[src/rtl/i2s_bram_capture.sv]
// i2s_bram_capture: buffers signed 16-bit samples in a small FIFO and writes them
// sequentially into PS-shared BRAM, one sign-extended sample per 32-bit word.
module i2s_bram_capture #(
    parameter int NUM_WORDS           = 256,
    parameter int CAPTURE_LEN         = NUM_WORDS,
    parameter int FIFO_DEPTH          = 8,
    parameter int BRAM_ADDR_INCREMENT = 4
) (
    input  logic        clk,
    input  logic        rst,
    output logic [31:0] BRAM_addr,
    output logic        BRAM_clk,
    output logic [31:0] BRAM_din,
    input  logic [31:0] BRAM_dout,
    output logic        BRAM_en,
    output logic        BRAM_rst,
    output logic [3:0]  BRAM_we,
    input  logic        arm,
    input  logic        sample_valid,
    input  logic [15:0] sample_in,
    output logic        busy,
    output logic        done,
    output logic        overflow,
    output logic [15:0] words_written
);
    localparam int AW  = $clog2(FIFO_DEPTH);
    localparam int LEN = (CAPTURE_LEN < NUM_WORDS) ? CAPTURE_LEN : NUM_WORDS;

    typedef enum logic [1:0] {IDLE, CAPTURE, DONE} state_t;

    state_t        state, state_nxt;
    logic [15:0]   mem [FIFO_DEPTH];
    logic [AW-1:0] rd_ptr, wr_ptr;
    logic [AW:0]   count;
    logic [15:0]   accepted;
    logic          full, empty, room, push, pop, drop, start, fin;
    logic          unused_dout;

    assign BRAM_clk    = clk;
    assign unused_dout = ^BRAM_dout;
    assign full        = count == (AW+1)'(FIFO_DEPTH);
    assign empty       = count == '0;
    assign room        = accepted < 16'(LEN);
    assign start       = (state != CAPTURE) && arm;
    // full comes from registered occupancy, so a same-cycle pop never rescues a push
    assign push        = (state == CAPTURE) && sample_valid && room && !full;
    assign drop        = (state == CAPTURE) && sample_valid && room && full;
    assign pop         = (state == CAPTURE) && !empty;
    assign fin         = (words_written == 16'(LEN)) && empty;

    always_comb begin
        state_nxt = (state != CAPTURE) ? (arm ? CAPTURE : state) : (fin ? DONE : CAPTURE);
        busy      = state == CAPTURE;
        done      = state == DONE;
    end

    always_ff @(posedge clk) begin
        if (push) mem[wr_ptr] <= sample_in;
    end

    always_ff @(posedge clk) begin
        if (!rst) begin
            state         <= IDLE;
            rd_ptr        <= '0;
            wr_ptr        <= '0;
            count         <= '0;
            accepted      <= '0;
            words_written <= '0;
            overflow      <= 1'b0;
            BRAM_addr     <= '0;
            BRAM_din      <= '0;
            BRAM_en       <= 1'b0;
            BRAM_we       <= '0;
            BRAM_rst      <= 1'b1;
        end else begin
            state    <= state_nxt;
            BRAM_rst <= 1'b0;
            BRAM_en  <= pop;
            BRAM_we  <= {4{pop}};
            if (start) begin
                rd_ptr        <= '0;
                wr_ptr        <= '0;
                count         <= '0;
                accepted      <= '0;
                words_written <= '0;
                overflow      <= 1'b0;
            end else begin
                count <= count + (AW+1)'(push) - (AW+1)'(pop);
                if (push) begin
                    wr_ptr   <= wr_ptr + 1'b1;
                    accepted <= accepted + 16'd1;
                end
                if (pop) begin
                    rd_ptr        <= rd_ptr + 1'b1;
                    words_written <= words_written + 16'd1;
                    BRAM_addr     <= 32'(words_written) * 32'(BRAM_ADDR_INCREMENT);
                    BRAM_din      <= {{16{mem[rd_ptr][15]}}, mem[rd_ptr]};
                end
                if (drop) overflow <= 1'b1;
            end
        end
    end
endmodule

[config.mk]
export PLATFORM = ihp-sg13g2
export DESIGN_NAME = i2s_bram_capture
export DESIGN_NICKNAME = d
export VERILOG_FILES = /design/src/rtl/i2s_bram_capture.sv
export SDC_FILE = /design/constraint.sdc
export NUM_CORES = 1
export LEC_CHECK = 0
export BUFFER_PORTS_ARGS = -buffer_cell sg13g2_buf_4
export CAP_MARGIN = 20
export CORE_MARGIN = 20
export CORE_UTILIZATION = 57
export DETAILED_ROUTE_END_ITERATION = 12
export GPL_ROUTABILITY_DRIVEN = 0
export MAX_ROUTING_LAYER = Metal4
export PLACE_DENSITY = 0.8
export SYNTH_ARGS = -nofsm -noshare
export SYNTH_HDL_FRONTEND = slang
export SYNTH_SLANG_ARGS = --single-unit
[constraint.sdc]
create_clock -name clk -period 1.68 [get_ports clk]
set_input_delay 0.168 -clock clk [delete_from_list [all_inputs] [get_ports clk]]
set_output_delay 0.168 -clock clk [all_outputs]
set_load 0.02 [all_outputs]
Word-level counts from Yosys, hierarchy flattened
Memory sizes are Yosys's and may differ from the RTL's. A register that Yosys moved wholly into a read port is not among the register bits.
Cells that the tools add are included.
{"block": "classes", "add_sub_neg": 6, "magnitude_cmp": 1, "eq_ne": 6, "mux": 6, "bitwise_logic": 2, "reduce_logical": 13}
{"operator": "adder 16 x 1 -> 16 bit, second input constant", "n": 2}
{"operator": "== test 16 x 9 -> 1 bit, second input constant", "n": 1}
{"operator": "less-than comparator 16 x 9 -> 1 bit, second input constant", "n": 1}
{"operator": "logical AND 1 bit", "n": 7}
{"operator": "adder 3 x 1 -> 3 bit, second input constant", "n": 2}
{"operator": "two-way mux 2 bit", "n": 3}
{"operator": "adder 4 x 1 -> 4 bit", "n": 1}
{"operator": "== test 4 bit, second input constant", "n": 1}
{"operator": "logical NOT 4 bit", "n": 1}
{"operator": "subtractor 4 x 1 -> 4 bit", "n": 1}
{"operator": "logical NOT 1 bit", "n": 3}
{"operator": "two-way mux 1 bit", "n": 3}
{"operator": "== test 2 x 1 -> 1 bit, second input constant", "n": 1}
{"operator": "== test 2 bit, second input constant", "n": 1}
{"operator": "inequality test 2 x 1 -> 1 bit, second input constant", "n": 1}
{"operator": "inequality test 2 bit, second input constant", "n": 1}
{"operator": "inverter 1 bit", "n": 2}
{"operator": "AND reduction 2 bit", "n": 1}
{"operator": "OR reduction 2 bit", "n": 1}
{"block": "totals", "regBits": 64, "ramBits": 128, "memories": 1}
{"name": "mem", "words": 8, "width": 16, "read_ports": 1, "rd_clocked_by_memory_dff": 1, "wr": 1, "line": "32", "rtl": "logic [15:0] mem [FIFO_DEPTH];"}

Logic depth before layout (Yosys ltp)
Gate-level depths: netlist of the first run.
{"block": "depth", "depth_word": 6, "ltp_mapped": 9}

==> results of run 1 <==
[sequential cells by signal, indices dropped and copies added, names as in the netlist]
signal,flops
count,4
BRAM_din,16
BRAM_en,1
mem,128
rd_ptr,3
BRAM_rst,1
words_written,16
accepted,16
state,2
wr_ptr,3
overflow,1
BRAM_addr,16
[what timing repair did]
| action | 4_1_cts | 5_1_grt |
|---|---|---|
| hold buffers | 0 | 0 |
| gates resized for setup | 0 | 2 |
| endpoints found under the setup margin | 0 | 19 |
| endpoints found under the hold margin | 0 | 0 |
[layout by cell type, fill, tap and decap left out, drive strengths merged, types with 13 or more instances in the layout]
master / synthesis / final
and2: 24 / 24
tiehi: 1 / 207
nand2: 38 / 38
a21oi: 63 / 63
buf: 124 / 206
dfrbpq: 207 / 207
nand4: 16 / 16
nor2b: 19 / 19
o21ai: 30 / 30
mux2: 141 / 141
mux4: 32 / 32
nand3: 13 / 13
tielo: 1 / 16
nor2: 28 / 28
[report_power, final]
part | internal (mW) | switching (mW) | total (mW)
clock network | 2.65 | 1.39 | 4.04
logic | 0.288 | 0.263 | 0.551
registers | 6.92 | 0.0665 | 6.98
total | 9.85 | 1.72 | 11.6
[routing by layer]
| layer | track usage, % | vias to the layer above |
|---|---|---|
| Metal5 | - | - |
| Metal4 | 0.204 | 0 |
| Metal3 | 12.7 | 50 |
| Metal2 | 21.1 | 2687 |
| Metal1 | - | 3358 |
[how the worst max path moves through the flow]
stage / from / to / cells after the start
detailed placement: state[1] / mem[4][12] / 7
global route: state[1] / words_written[7] / 8
floorplan: state[1] / mem[2][10] / 9
finish: state[1] / words_written[8] / 8
CTS: state[1] / mem[4][12] / 7
global placement: state[1] / mem[4][12] / 7
[kinds of logic after synthesis]
logic type | count (synthesis)
AND/OR/NAND/NOR | 181
other | 2
buffers and inverters | 134
flip-flops | 207
XOR/XNOR | 8
AO/OA/AOI/OAI | 96
multiplexers | 173
[critical path, stage by stage (launching register included)]
cell      delay, ns
dfrbpq_1       0.18
nand2b_2       0.20
inv_8          0.04
buf_1          0.16
buf_1          0.17
nand4_1        0.26
buf_1          0.20
or3_1          0.15
a21oi_1        0.07
[through the flow]
stage | std cells | util [%] | setup WS [ns] | hold slack, ns
floorplan | 1022 | - | 0.419 | 0.254
global placement | 1071 | 66.1 | 0.0864 | 0.244
detailed placement | 1071 | 66.1 | 0.0916 | 0.244
CTS | 1104 | 70.6 | 0.0734 | 0.0730
global route | 1104 | 70.7 | 0.0252 | 0.0643
finish | 1104 | 70.7 | 0.103 | 0.0901
[final cells by class]
type	instances	area [µm²]	share of cell area [%]
multi-input combinational	458	6490	29.8
tie	223	1620	7.43
timing repair buffer	172	2060	9.47
clock buffer	34	1400	6.44
sequential	207	10100	46.6
inverter	10	67.1	0.308
==> impl_metrics.toml, run 1 <==
[outcome]
status = "finished clean"

[clocking]
numCtsBuffers = 31
htree_levels = 2
cts_tree = "built"
cts_setup_buffers = 0
cts.clk_slew.worst_paths_ns = 0.03
cts_buffer_depth = 3
clk_latency_ns = 0.30
root_buffer = "buf_8"

[worst_setup_path]
cp.required_ns = 1.84
cp-start-kind = "register"
endpoint_kind = "register"
r2r_slack_ns = 0.10
path_class = "register to register"
worstRegToRegCells = 8
worst_r2r_startpoint = "state[1]"
cp_max_fo = 8
worstPathArrival_ns = 1.74
r2r_end = "words_written[8]"

[synth]
ys_ff_latch = 207
synth_top_area_share_pct = 56.6
synth_compound_gate_area_share_pct = 4.94
synth_top_area_cell = "dfrbpq_1"
synthesis.area_um2 = 17900
syn-instance-count = 801
avgSynthCellArea_um2 = 22.4
synth.top_cells.by_area = "dfrbpq_1 57%, mux2_1 14%, mux4_1 6.8%, a21oi_1 3.2%, buf_1 3.1%"
netlist-cell-type-count = 36
yosys.cell_count.top_type = "dfrbpq_1"
synth_ff_type = "dfrbpq_1"
synthMuxAreaShare_pct = 21.1
ys_warn_count = 1
synth_comb_area_leader = "multiplexers"
synthXorXnorAreaFrac_pct = 0.648
synthTopCellsByCount = "207 x dfrbpq_1, 141 x mux2_1, 77 x buf_1, 63 x a21oi_1, 37 x nand2_1"
seq_area_frac_synth_pct = 56.6
synth-simple-area-share_pct = 9.40

[layout]
fillers = 1272
area_growth_pct = 21.4
nNetsFinal = 1156
finalInstanceArea_um2 = 21800
diodes = 0
drive_above_1_share_pct = 14.2

[grt]
grt_pass1_vias = 6624
grt_overflow = 0
grt_pass1_wl_mm = 46.6
antenna_found_initial = 0
grtUsageTotal_pct = 11.5
grt_max_degree = 9

[hold_path]
hold_path_class = "input port to register"
hold_end = "mem[0][0]"
min_path_cells = 2
hold_start = "sample_in[0]"

[pwr]
ir_drop_mv = 12.4
p_leak_nw = 727
pwr_density_cell_nw_per_um2 = 531
finalPower_mw = 11.6

[route]
topRoutingLayerUsed = "Metal4"
wl_metal3_mm = 12.7
drt-pass1-iter-count = 4
drc_errors = 0
finalWirelength_mm = 29.5
wl_metal4_um = 451
vias_per_cell = 5.52
metal2Wirelength_mm = 16.4
drtIter0Drc = 214
routedWlPerCell_um = 26.8
via_count = 6095
ant_nets = 0

[sta]
fin_crit_ns = 1.58
setup_viol = 0
fmax_mhz = 634
fin_crit_sh_pct = 93.9
worst_pin_slew_ns = 0.377
final.setup_skew_ns = 0.00753
rsz0062_at_grt = "false"
maxSlewViolCount = 0
hold_viol = 0
finalSetupTns_ns = 0
drv_fanout = 0
max_slew_margin_pct = 85.0

[placement]
dp_hpwl_mm = 22.5
place_area_um2 = 20400
io_buffers = 93

[floorplanning]
initial_utilization_pct = 58.2
die_x_um = 217
n_tap_cell = 0
dieArea_um2 = 47200
fp-row-count = 46
boundaryPins = 142
core_area_um2 = 30800
die-height_um = 217

[flow_run]
cap_violations = 0
(Power assumes the default switching activity.)
==> inputs of run 2 (changes only) <==
Settings changed: ABC_AREA set to 1, PLACE_DENSITY 0.8 to 0.81.
==> impl_metrics.toml, run 2 <==
[clocking]
cts.clk_slew.worst_paths_ns = 0.03
root_buffer = "buf_8"
numCtsBuffers = 31
htree_levels = 2
clk_latency_ns = 0.30
cts_tree = "built"
ctsHoldBuffers = 0
cts_buffer_depth = 3

[floorplanning]
dieArea_um2 = 45500
n_tap_cell = 0
die-height_um = 213
initial_utilization_pct = 58.2
die_x_um = 213
core_area_um2 = 29400
boundaryPins = 142
fp-row-count = 45

[layout]
area_growth_pct = 26.4
diodes = 0
largest_reg_flops = 128
finalInstanceArea_um2 = 21600
top_register = "mem"
drive_above_1_share_pct = 11.5
final_cell_mix = "207 x dfrbpq_1, 207 x tiehi, 168 x nand2_1"
fillers = 1263
nNetsFinal = 1465

[grt]
grt_pass1_wl_mm = 51.2
grt_max_degree = 9
grt_pass1_vias = 7915
top_usage_layer = "Metal2"
grt_overflow = 0
grt.metal4_usage_pct = 0.216
use_metal3_pct = 15.8
antenna_found_initial = 0
grt_util_metal2_pct = 22.8
grtUsageTotal_pct = 13.2

[route]
via_count = 7793
finalWirelength_mm = 32.7
vias_per_cell = 5.52
drtIter0Drc = 400
drt-pass1-iter-count = 5
ant_nets = 0
drc_errors = 0
routedWlPerCell_um = 23.2

[pwr]
ir_drop_mv = 24.4
switchingPower_mw = 1.83
pwr_density_cell_nw_per_um2 = 539
pwr-share-clk_pct = 34.6
combPwrFrac_pct = 5.2
p_leak_nw = 631
internal_power_mw = 9.84
p_sw_share_pct = 15.7
seq_power_share_pct = 60.2

[sta]
worst_pin_slew_ns = 0.375
maxSlewViolCount = 0
setup_viol = 0
drv_fanout = 0
rsz0062_at_grt = "true"
max_slew_margin_pct = 85.1
finalSetupTns_ns = 0
fin_crit_ns = 1.58
hold_viol = 0
timing.final.ws_setup_ns = 0.0960
final.setup_skew_ns = 0.00729
fin_crit_sh_pct = 94.3
fmax_mhz = 631

[worst_setup_path]
worst_r2r_startpoint = "count[1]"
timing.critical_path.slowest_cell_delay_ns = 0.21
worstRegToRegCells = 10
critPathBufInv = 1
cp_max_fo = 5
crit_chain = "nor2_2, nand3_1, nand3_1, buf_2, nand2_1, a21oi_1, nand2_1, nand3_1, nand2_1, nor2_1"
worstSetupEndpoint = "count[2]"
worstPathArrival_ns = 1.76
cp-start-kind = "register"
crit_cells = 10
endpoint_kind = "register"
r2r_end = "count[2]"
critPathTopFamily = "simple AND/OR/NAND/NOR gates"
path_class = "register to register"
cp.required_ns = 1.85
crit_start = "count[1]"
slowest_stage = "dfrbpq_1"
r2r_slack_ns = 0.1

[synth]
synth_ff_type = "dfrbpq_1"
avgSynthCellArea_um2 = 16.4
synthTopCellsByCount = "207 x dfrbpq_1, 168 x nand2_1, 146 x o21ai_1, 78 x buf_1"
synthesis.area_um2 = 17100
ys_ff_latch = 207
ys_warn_count = 1
synth_top_area_share_pct = 59.2
netlist-cell-type-count = 30
seq_area_frac_synth_pct = 59.2
yosys.cell_count.top_type = "dfrbpq_1"
synth.top_cells.by_area = "dfrbpq_1 59%, o21ai_1 7.7%, nand2_1 7.1%, a21oi_1 4.0%, nand3_1 3.9%"
syn-instance-count = 1046
synth_top_area_cell = "dfrbpq_1"

[placement]
io_buffers = 93
dp_slack_ns = -0.0314
dp_hpwl_mm = 24.9
place_area_um2 = 20200

[outcome]
status = "finished clean"

[flow_run]
cap_violations = 0

[hold_path]
hold_path_class = "input port to register"
[run 2: cell count changes in the layout (fill, tap and decap cells not counted), sizes merged, moves of 49 or more]
| cell | previous run | this run |
|---|---|---|
| nand2b | 3 | 52 |
| inv | 10 | 66 |
| o21ai | 30 | 146 |
| mux2 | 141 | 0 |
| nor2 | 28 | 78 |
| nand2 | 38 | 175 |
| nand3 | 13 | 73 |
[run 2: how the worst min path moves through the flow]
| stage | slack (ns) | cells after the start | startpoint | to |
|---|---|---|---|---|
| after CTS | 0.05 | 3 | rst | state[1] |
| after detailed placement | 0.24 | 1 | clk | BRAM_clk |
| after floorplan | 0.25 | 2 | accepted[13] | accepted[13] |
| after global placement | 0.24 | 1 | clk | BRAM_clk |
| after global routing | 0.06 | 3 | rst | state[1] |
| final | 0.07 | 3 | rst | state[1] |
[run 2: routing by layer]
layer	wire length, µm	vias to the layer above	part of all wire (%)
Metal5	0	-	0
Metal1	-	4124	-
Metal3	15300	178	47
Metal2	16500	3491	51
Metal4	900	0	2.7
[run 2: layout make-up]
type | instances | area [µm²] | area share [%]
Tie cell | 223 | 1620 | 7.48
Sequential cell | 207 | 10100 | 46.9
Inverter | 66 | 374 | 1.73
Multi-Input combinational cell | 675 | 5820 | 26.9
Timing Repair Buffer | 208 | 2280 | 10.6
Clock buffer | 34 | 1400 | 6.48
[run 2: tightest hold or removal path: stages]
cell,delay [ns]
buf_4,0.06
inv_1,0.06
a21oi_1,0.04
[run 2: what timing repair did]
action | 4_1_cts | 5_1_grt
setup endpoints to repair | 17 | 49
resized for setup | 0 | 6
setup buffers | 2 | 4
pin swaps | 2 | 1
[run 2: power groups by stage]
stage | registers (mW) | logic [mW] | clock network, mW
2_1_floorplan | 7.08 | 0.378 | 0.0244
3_3_place_gp | 7.08 | 0.563 | 0.0391
3_5_place_dp | 7.09 | 0.580 | 0.0391
4_1_cts | 7.03 | 0.587 | 4.07
5_1_grt | 7.04 | 0.679 | 4.23
6_report | 7.03 | 0.607 | 4.04
[run 2: per-stage QoR]
step	hold slack [ns]	instances	util, %	power (mW)
final	0.0727	1413	73.6	11.7
after global routing	0.0590	1413	73.6	12.0
after CTS	0.0541	1409	73.4	11.7
after detailed placement	0.244	1374	68.6	7.71
after global placement	0.244	1374	68.6	7.68
after floorplan	0.254	1267	-	7.49
[run 2: cell families (layout without fill, tap and decap cells)]
group           after synthesis  count (layout)  synth area share, %
flops                       207             207                 59.2
simple gates                435             435                 20.8
compound gates              239             239                 13.0
other cells                   2             223               0.0848
xor+xnor                      1               1               0.0848
buf+inv                     162             308                 6.76
==> inputs of run 3 (changes only) <==
Settings changed: PLACE_DENSITY 0.81 to unset, PLACE_DENSITY_LB_ADDON set to 0.05.
Clock period 1.68 ns to 1.8 ns, I/O delays scaled along.
==> impl_metrics.toml, run 3 (synthesis results as in run 2) <==
[grt]
grtUsageTotal_pct = 13.1
grt_max_degree = 9
antenna_found_initial = 0
grt_overflow = 0
grt_pass1_wl_mm = 51.2
grt_pass1_vias = 7867

[flow_run]
cap_violations = 0

[clocking]
root_buffer = "buf_8"
ctsHoldBuffers = 0
clk_latency_ns = 0.30
cts_resized = 0
cts_buffer_depth = 3
cts_setup_buffers = 0
cts_tree = "built"
cts.clk_slew.worst_paths_ns = 0.03
numCtsBuffers = 31
htree_levels = 2

[floorplanning]
dieArea_um2 = 45500
die_x_um = 213
boundaryPins = 142
core_area_um2 = 29400
n_tap_cell = 0
die-height_um = 213
fp-row-count = 45
initial_utilization_pct = 58.2

[worst_setup_path]
worstRegToRegCells = 12
cp.required_ns = 1.96
r2r_end = "mem[5][3]"
worst_r2r_startpoint = "state[0]"
worstSetupEndpoint = "mem[5][3]"
cp_max_fo = 6
cp-start-kind = "register"
crit_chain = "inv_2, nor2_2, nand2_2, nor2_2, nand3_1, inv_4, nand2_2, inv_4, nand2_1, buf_4, buf_1, o21ai_1"
endpoint_kind = "register"
crit_start = "state[0]"
r2r_slack_ns = 0.21
timing.critical_path.slowest_cell_delay_ns = 0.23
worstPathArrival_ns = 1.76
path_class = "register to register"
slowest_stage = "nand3_1"

[sta]
max_slew_margin_pct = 88.8
finalSetupTns_ns = 0
hold_viol = 0
fin_crit_sh_pct = 88.5
drv_fanout = 0
worst_pin_slew_ns = 0.282
rsz0062_at_grt = "false"
final.setup_skew_ns = 0.00466
fmax_mhz = 627
maxSlewViolCount = 0
fin_crit_ns = 1.59
setup_viol = 0

[layout]
final_util_pct = 73.2
diodes = 0
top_register = "mem"
area_growth_pct = 25.7
drive_above_1_share_pct = 11.0
nNetsFinal = 1456
final_cell_mix = "207 x dfrbpq_1, 207 x tiehi, 168 x nand2_1"
largest_reg_flops = 128

[pwr]
p_sw_share_pct = 15.6
internal_power_mw = 9.18
pwr-share-clk_pct = 34.5
p_leak_nw = 627
pwr_density_cell_nw_per_um2 = 506
combPwrFrac_pct = 5.1
ir_drop_mv = 11.1
seq_power_share_pct = 60.4
switchingPower_mw = 1.70

[outcome]
status = "finished clean"

[route]
drtIter0Drc = 340
drc_errors = 0
via_count = 7650
vias_per_cell = 5.45
drt-pass1-iter-count = 4
finalWirelength_mm = 32.4
ant_nets = 0
routedWlPerCell_um = 23.1

[hold_path]
hold_path_class = "input port to register"

[placement]
dp_hpwl_mm = 25.1
io_buffers = 93
==> run 3: cell count changes in the layout (fill, tap and decap cells not counted) <==
cell,previous run,this run
buf_1,98,94
buf_2,11,8
buf_4,96,97
buf_8,9,6
nor2_1,74,75
nor2_2,4,3
nor3_1,30,32
nor3_2,2,0
==> run 3: critical path: cells and delay by family, from the launching register on <==
| family | cells | cell delay (ns) |
|---|---|---|
| buffers and inverters | 5 | 0.43 |
| AOI/OAI and AO/OA | 1 | 0.10 |
| DFF | 1 | 0.20 |
| and+or+nand+nor | 6 | 0.73 |
==> run 3: cell type report <==
cell class / count / area [µm²]
fillers: 1324 / 7880
repair buffers: 199 / 2170
inverters: 66 / 374
clock buffers: 34 / 1400
multi-input cells: 675 / 5810
tie cells: 223 / 1620
flip-flops and latches: 207 / 10100
==> run 3: metal layers <==
metal / vias up / routed length, µm / global-route usage, %
Metal4: 0 / 826 / 0.0687
Metal2: 3406 / 16500 / 23.0
Metal3: 135 / 15000 / 15.7
Metal1: 4109 / - / -
Metal5: - / 0 / -
==> run 3: per-stage QoR <==
| stage | hold WS, ns | setup WS (ns) | area [µm²] | cells | total power [mW] |
|---|---|---|---|---|---|
| 5_1_grt | 0.0360 | 0.00881 | 21500 | 1404 | 11.2 |
| 4_1_cts | 0.0423 | 0.159 | 21500 | 1404 | 10.9 |
| 3_3_place_gp | 0.256 | 0.183 | 20100 | 1371 | 7.18 |
| 6_report | 0.0612 | 0.206 | 21500 | 1404 | 10.9 |
| 3_5_place_dp | 0.256 | 0.166 | 20100 | 1371 | 7.20 |
| 2_1_floorplan | 0.254 | 0.435 | 18700 | 1267 | 6.99 |
==> run 3: power by group through the flow <==
| stage | combinational (mW) | sequential, mW | clock [mW] |
|---|---|---|---|
| finish | 0.554 | 6.57 | 3.76 |
| global route | 0.625 | 6.58 | 3.95 |
| CTS | 0.545 | 6.57 | 3.81 |
| detailed placement | 0.541 | 6.62 | 0.0365 |
| global placement | 0.528 | 6.61 | 0.0365 |
| floorplan | 0.353 | 6.61 | 0.0228 |
==> run 3: how the worst min path moves through the flow <==
stage	start	to	depth (start not counted)
global placement	clk	BRAM_clk	1
floorplan	accepted[13]	accepted[13]	2
CTS	rst	BRAM_addr[16]	3
detailed placement	clk	BRAM_clk	1
finish	rst	BRAM_addr[16]	3
global route	rst	BRAM_addr[16]	3
